**src/rtl/comb_sweep_pkg.sv**
```systemverilog
// comb_sweep_pkg: shared state encoding and default sizing for the combinational sweep controller.
package comb_sweep_pkg;
    localparam int N_IN_DEF   = 3;
    localparam int SETTLE_DEF = 1;
    typedef enum logic [1:0] {
        S_IDLE   = 2'd0,
        S_APPLY  = 2'd1,
        S_SAMPLE = 2'd2,
        S_DONE   = 2'd3
    } state_t;
endpackage

```
**src/rtl/comb_sweep_cmp.sv**
```systemverilog
// comb_sweep_cmp: flags any disagreement among three implementation outputs.
module comb_sweep_cmp (
    input  logic y_a,
    input  logic y_b,
    input  logic y_c,
    output logic mismatch
);
    assign mismatch = (y_a ^ y_b) | (y_b ^ y_c);
endmodule

```
**src/rtl/comb_sweep_ctrl.sv**
```systemverilog
// comb_sweep_ctrl: walks all N_IN-bit vectors, holds each SETTLE cycles, counts 3-way disagreements.
// Define STOP_ON_FAIL_EN to end the sweep at the first mismatching vector.
module comb_sweep_ctrl
    import comb_sweep_pkg::*;
#(
    parameter int N_IN   = N_IN_DEF,
    parameter int SETTLE = SETTLE_DEF
) (
    input  logic            clk,
    input  logic            rst,
    input  logic            start,
    input  logic            y_a,
    input  logic            y_b,
    input  logic            y_c,
    output logic [N_IN-1:0] vec,
    output logic            busy,
    output logic            done,
    output logic            pass,
    output logic [N_IN:0]   mismatch_count,
    output logic [N_IN-1:0] first_fail_vec
);
    localparam logic [3:0] RELOAD = 4'(SETTLE - 1);

    state_t     state, state_nx;
    logic [3:0] cnt;
    logic       fail, mis, last, stop;

    comb_sweep_cmp u_cmp (.y_a(y_a), .y_b(y_b), .y_c(y_c), .mismatch(mis));

    assign last = &vec;
`ifdef STOP_ON_FAIL_EN
    assign stop = last | mis;
`else
    assign stop = last;
`endif
    assign busy = state != S_IDLE;
    assign done = state == S_DONE;

    always_ff @(posedge clk or posedge rst) begin
        if (rst) state <= S_IDLE;
        else     state <= state_nx;
    end

    always_comb begin
        state_nx = (state == S_IDLE)   ? (start ? S_APPLY : S_IDLE) :
                   (state == S_APPLY)  ? ((cnt == 4'd0) ? S_SAMPLE : S_APPLY) :
                   (state == S_SAMPLE) ? (stop ? S_DONE : S_APPLY) :
                                         S_IDLE;
    end

    always_ff @(posedge clk or posedge rst) begin
        if (rst) begin
            vec            <= '0;
            mismatch_count <= '0;
            first_fail_vec <= '0;
            pass           <= 1'b0;
            fail           <= 1'b0;
            cnt            <= '0;
        end else begin
            case (state)
                S_IDLE: if (start) begin
                    vec            <= '0;
                    mismatch_count <= '0;
                    first_fail_vec <= '0;
                    pass           <= 1'b0;
                    fail           <= 1'b0;
                    cnt            <= RELOAD;
                end
                S_APPLY: if (cnt != 4'd0) cnt <= cnt - 4'd1;
                S_SAMPLE: begin
                    if (mis) begin
                        mismatch_count <= mismatch_count + (N_IN+1)'(1);
                        if (!fail) first_fail_vec <= vec;
                        fail <= 1'b1;
                    end
                    // the last vector (or a stopping failure) keeps vec where it is
                    if (!stop) begin
                        vec <= vec + N_IN'(1);
                        cnt <= RELOAD;
                    end
                end
                S_DONE: pass <= ~fail;
                default: ;
            endcase
        end
    end
endmodule

```
**config.mk**
```make
export PLATFORM = asap7
export DESIGN_NAME = comb_sweep_ctrl
export DESIGN_NICKNAME = d
export VERILOG_FILES = /design/src/rtl/comb_sweep_pkg.sv /design/src/rtl/comb_sweep_cmp.sv /design/src/rtl/comb_sweep_ctrl.sv
export SDC_FILE = /design/constraint.sdc
export NUM_CORES = 1
export LEC_CHECK = 0
export BUFFER_PORTS_ARGS = -buffer_cell BUFx2_ASAP7_75t_R
export CORE_ASPECT_RATIO = 0.6
export CORE_MARGIN = 2
export CORE_UTILIZATION = 35
export CORNER = TC
export CTS_CLUSTER_DIAMETER = 25
export DETAILED_ROUTE_END_ITERATION = 8
export PLACE_DENSITY = 0.59
export SKIP_LAST_GASP = 1
export SYNTH_ARGS = -nofsm -noshare
export SYNTH_HDL_FRONTEND = slang
export SYNTH_SLANG_ARGS = --single-unit
```
**constraint.sdc**
```tcl
# times in ps, capacitances in fF
create_clock -name clk -period 260 [get_ports clk]
set_input_delay 65 -clock clk [delete_from_list [all_inputs] [get_ports clk]]
set_output_delay 65 -clock clk [all_outputs]
set_load 3 [all_outputs]
```
== Word level (Yosys, flattened, before mapping) ==
Index checks and enable logic that the tools add are counted.

* Bits in registers: 18
* Input port bits: 6
* Output and inout bits: 13

* Add/sub/neg operators: 3
* Equal/unequal tests: 8
* Muxes and demuxes: 22
* Bitwise logic cells: 4
* Reductions and logical operators: 13

{| class="wikitable"
|+ Operators with widths
! cell !! number
|-
| $mux 4 || 4
|-
| $mux 3 || 4
|-
| $pmux 3 s2 || 2
|-
| $pmux 4 s3 || 1
|-
| $mux 2 || 5
|-
| $reduce_and 3->1 || 3
|-
| $ne 2x2->1 const B || 4
|-
| $pmux 4 s2 || 1
|-
| $reduce_and 4->1 || 2
|-
| $reduce_bool 2->1 || 3
|-
| $add 4x1->4 const B || 1
|-
| $eq 2x2->1 const B || 2
|-
| $logic_not 4->1 || 1
|-
| $pmux 1 s2 || 2
|-
| $reduce_bool 4->1 || 1
|-
| $sub 4x1->4 const B || 1
|-
| $add 3x1->3 const B || 1
|-
| $mux 1 || 3
|-
| $reduce_bool 3->1 || 1
|-
| $eq 2x1->1 const B || 1
|-
| $logic_not 2->1 || 1
|-
| $ne 2x1->1 const B || 1
|-
| $reduce_and 2->1 || 1
|-
| $xor 1x1->1 || 2
|-
| 2 further kinds || 2
|}

== Logic depth before layout (Yosys ltp) ==
* Depth after elaboration: 5
* Mapped depth: 5

== Hierarchy ==
A second synthesis with hierarchy kept.

* Cell total of the unflattened synthesis: 107
* Area total of the unflattened synthesis: 14.828 sq um

{| class="wikitable"
|+ By module, submodules not included
! module !! times used !! cells an instance !! area each (sq um) !! sequential area each (sq um)
|-
| comb_sweep_ctrl || 1 || 103 || 14.507 || 6.823
|-
| comb_sweep_cmp || 1 || 4 || 0.321 || 0.000
|}

== Least setup slack after synthesis ==
Ideal clock, no wire load.

* Kind: register to register
* Start: register cnt[1]
* End: register cnt[1]
* Arrival: 199.4 ps
* Required time: 235.3 ps
* Setup slack: 35.9 ps
* Cell stages (with the launch flop): 5
* Buffers on the path: 0
* Clock period less this slack: 224.1 ps
* Path through: DFFASRHQNx1 > AND4x1 > AOI211x1 > OR3x1 > NAND3x2

* Longest elaborated chain between the ends: 3

{| class="wikitable"
|+ RTL lines
! what !! RTL line !! text
|-
| start, declared || comb_sweep_ctrl.sv:25 || <nowiki>logic [3:0] cnt;</nowiki>
|-
| start signal, assigned || comb_sweep_ctrl.sv:69 || <nowiki>S_APPLY: if (cnt != 4'd0) cnt <= cnt - 4'd1;</nowiki>
|-
| $sub 4x1->4 / $reduce_bool 4->1 (equally long branches) || comb_sweep_ctrl.sv:69 ||
|-
| $mux 4 / $ne 2x1->1 (equally long branches) || -- ||
|-
| $pmux 4 s3 / $reduce_and 4->1 (equally long branches) || -- ||
|}

Several ways; a longest one is shown, not always the timed one. The select of a mux whose other input is x is not followed.
A chain may end at the register's enable or synchronous reset.

== Worst setup path after layout ==
* Start: register state[0]
* End: output port done

* Longest elaborated chain between the ends: 1

{| class="wikitable"
|+ RTL lines
! what !! RTL line !! text
|-
| start, declared || comb_sweep_ctrl.sv:24 || <nowiki>state_t state, state_nx;</nowiki>
|-
| start signal, assigned || comb_sweep_ctrl.sv:41 || <nowiki>else state <= state_nx;</nowiki>
|-
| $eq 2x2->1 || comb_sweep_ctrl.sv:37 || <nowiki>assign done = state == S_DONE;</nowiki>
|-
| end, declared || comb_sweep_ctrl.sv:17 || <nowiki>output logic done,</nowiki>
|}

No other way between the ends.

==> qor.yml <==
skew_ps: 3.92
clk_latency_ps: 46
whs_ps: 48.3
ys.warnings.count: 1
worstMarginPinSlew_ps: 157
seq_power_share_pct: 31.3
syn_area_per_cell_um2: 0.142
arrival_ps: 186
area_growth_pct: 28.3
fin_crit_ps: 251
worst_ep_required_time_ps: 195
num_vias: 1168
finalCritPeriodShare_pct: 96.6
io_buffers: 18
crit_slowest_cell: "DFFASRHQNx1"
end_kind: "output pin"
drc: 0
ctsHoldBuffers: 0
slew_viol_final: 0
netlist_area_um2: 15.7
die_w_um: 12.6
critPathMaxFanout: 14
routed_wl_um: 309
outcome: "completed"
power.net_switching_w: 0.000168
drt-initial-drc-count: 36
drv_cap: 0
clock_sinks: 18
leakage_nw: 15.3
rsz0062_at_grt: "no"
fin_area_um2: 20.1
rows: 18
drive_gt1_share_pct: 36.9
io_pins: 19
antenna_left: 0
top_layer_used: "M5"
layout_common_cells: "21 x BUFx2, 18 x DFFASRHQNx1, 18 x TIEHIx1, 17 x INVx1, 15 x BUFx3"
initial_core_util_pct: 37.8
htree_levels: 1
final_cells: 196
antenna-diode-count: 0
critPathBufInv: 2
internal-power_w: 0.000231
fin_nets: 167
startpoint_type: "flop"
wl_m4_um: 25
grt_pass1_wl_um: 488
relSlewSlack_pct: 51.0
ys_ff_latch: 18
p_comb_share_pct: 56.0
overflow: 0
wire_per_inst_um: 1.58
crit_family: "flip-flops"
cts_tree: "built"
route.m3.wl_um: 130
viasPerCell: 5.96
crit_chain: "BUFx6f, NOR2x1, BUFx2"
cts-root-buf: "BUFx2"
first_pass_iters: 3
yosysSeqAreaShare_pct: 43.6
grt_max_degree: 19
hold_path.class: "primary input to flop"
fin_setup_tns_ps: 0
first_global_vias: 994
hold_viol: 0
layout_commonest_cell: "BUFx2"
cts_inserted_buffers: 3
clockBufferDepth: 2
p_clk_share_pct: 12.7
die-area_um2: 116
core_area_um2: 41.5
synth_cell_type_count: 32
setup_viol: 0
path_clk_slew_ps: 33
dp_hpwl_um: 243
die_h_um: 9.18
path_class: "flop to output pin"
wl_m2_um: 143
final_core_util_pct: 48.5
placed_cells: 186
track_usage_pct: 3.20
power_per_cell_area_nw_per_um2: 19900
gp_congestion: 0.514
synth_cells: 110
placed_area_um2: 19.1
clock.fmax_ghz: 3.98
vdd.ir_drop.worst_v: 0.00464
p_sw_share_pct: 42.0
critPathMaxStageDelay_ps: 69
worst register-to-register path: cells and delay by family (launching register included):
family	cells	stage delay, ps
buffers and inverters	3	49
and+or+nand+nor	3	118
DFF	1	67
stage by stage:
stage               worst slack [ps]  total power [W]
global route                  0.0525         0.000416
global placement                25.0         0.000331
detailed placement              24.9         0.000331
CTS                             1.54         0.000388
floorplan                       35.9         0.000280
finish                          8.95         0.000399
sequential cells by signal (all words and copies together) (netlist names):
register        cells
cnt                 4
fail                1
first_fail_vec      3
mismatch_count      4
pass                1
state               2
vec                 3
path summary, 6_finish.rpt:
| kind | start | to | slack [ps] | cells after the start |
|---|---|---|---|---|
| min in group asynchronous | rst | first_fail_vec[0] | 52 | 2 |
| worst min-delay path | start | vec[2] | 48 | 3 |
| worst max-delay path | state[0] | done | 9 | 3 |
| max in group asynchronous | rst | cnt[2] | 178 | 2 |
| worst min register to register | cnt[3] | cnt[3] | 55 | 1 |
| worst max register to register | state[0] | cnt[1] | 11 | 6 |
kinds of logic (layout without fill, tap and decap cells):
family                    after synthesis  count (layout)  share of synthesized area, %
DFF                                    18              18                          43.6
xor gates and xnor gates                2               2                          2.05
other                                   1              18                         0.279
buffers and inverters                  24              57                          9.03
and+or+nand+nor                        40              40                          25.5
AOI/OAI and AO/OA                      25              25                          19.6
metal layers:
layer / vias up / global-route usage, %
M6: 0 / 0
M5: 0 / 0.735
M1: 455 / -
M7: - / 0
M2: 638 / 8.03
M4: 13 / 1.72
M3: 62 / 5.20
power groups by stage:
stage               clock network, W  registers, W  logic, W
floorplan                          0      0.000126  0.000154
global placement                   0      0.000129  0.000201
detailed placement                 0      0.000129  0.000202
CTS                        0.0000522      0.000125  0.000211
global route               0.0000550      0.000127  0.000234
finish                     0.0000508      0.000125  0.000223
what timing repair did:
item / in CTS / in global routing
gates resized for setup: 1 / 2
endpoints found under the setup margin: 2 / 2
setup buffers: 2 / 4
hold endpoints to repair: 0 / 0
cell usage after synthesis:
| cell type | number | area (um^2) |
|---|---|---|
| AND2x2 | 4 | 0.350 |
| AND3x1 | 8 | 0.700 |
| AND4x1 | 2 | 0.204 |
| AO21x1 | 6 | 0.525 |
| AO221x1 | 3 | 0.437 |
| AO31x2 | 1 | 0.233 |
| AOI211x1 | 1 | 0.175 |
| AOI21x1 | 3 | 0.350 |
| BUFx2 | 2 | 0.146 |
| BUFx3 | 1 | 0.0875 |
| BUFx6f | 2 | 0.292 |
| DFFASRHQNx1 | 18 | 6.82 |
| INVx1 | 17 | 0.744 |
| INVx2 | 1 | 0.0583 |
| INVx4 | 1 | 0.0875 |
| NAND2x1 | 5 | 0.437 |
| NAND3x1 | 1 | 0.160 |
| NAND3x2 | 1 | 0.292 |
| NOR2x1 | 3 | 0.262 |
| OA211x2 | 1 | 0.117 |
| OA21x2 | 4 | 0.408 |
| OA22x2 | 1 | 0.146 |
| OAI21x1 | 2 | 0.233 |
| OAI22x1 | 3 | 0.437 |
| OR2x2 | 3 | 0.262 |
| OR2x6 | 1 | 0.175 |
| OR3x1 | 7 | 0.612 |
| OR4x1 | 4 | 0.408 |
| OR5x2 | 1 | 0.131 |
| TIEHIx1 | 1 | 0.0437 |
| XNOR2x2 | 1 | 0.160 |
| XOR2x2 | 1 | 0.160 |
area by class of cell:
class / count / area (um^2)
clock buffers: 4 / 0.394
fillers: 222 / 21.4
inverters: 19 / 0.889
flip-flops and latches: 18 / 6.82
tie cells: 18 / 0.787
well taps: 36 / 1.05
repair buffers: 34 / 2.77
multi-input cells: 67 / 7.38
(Power assumes the default switching activity.)
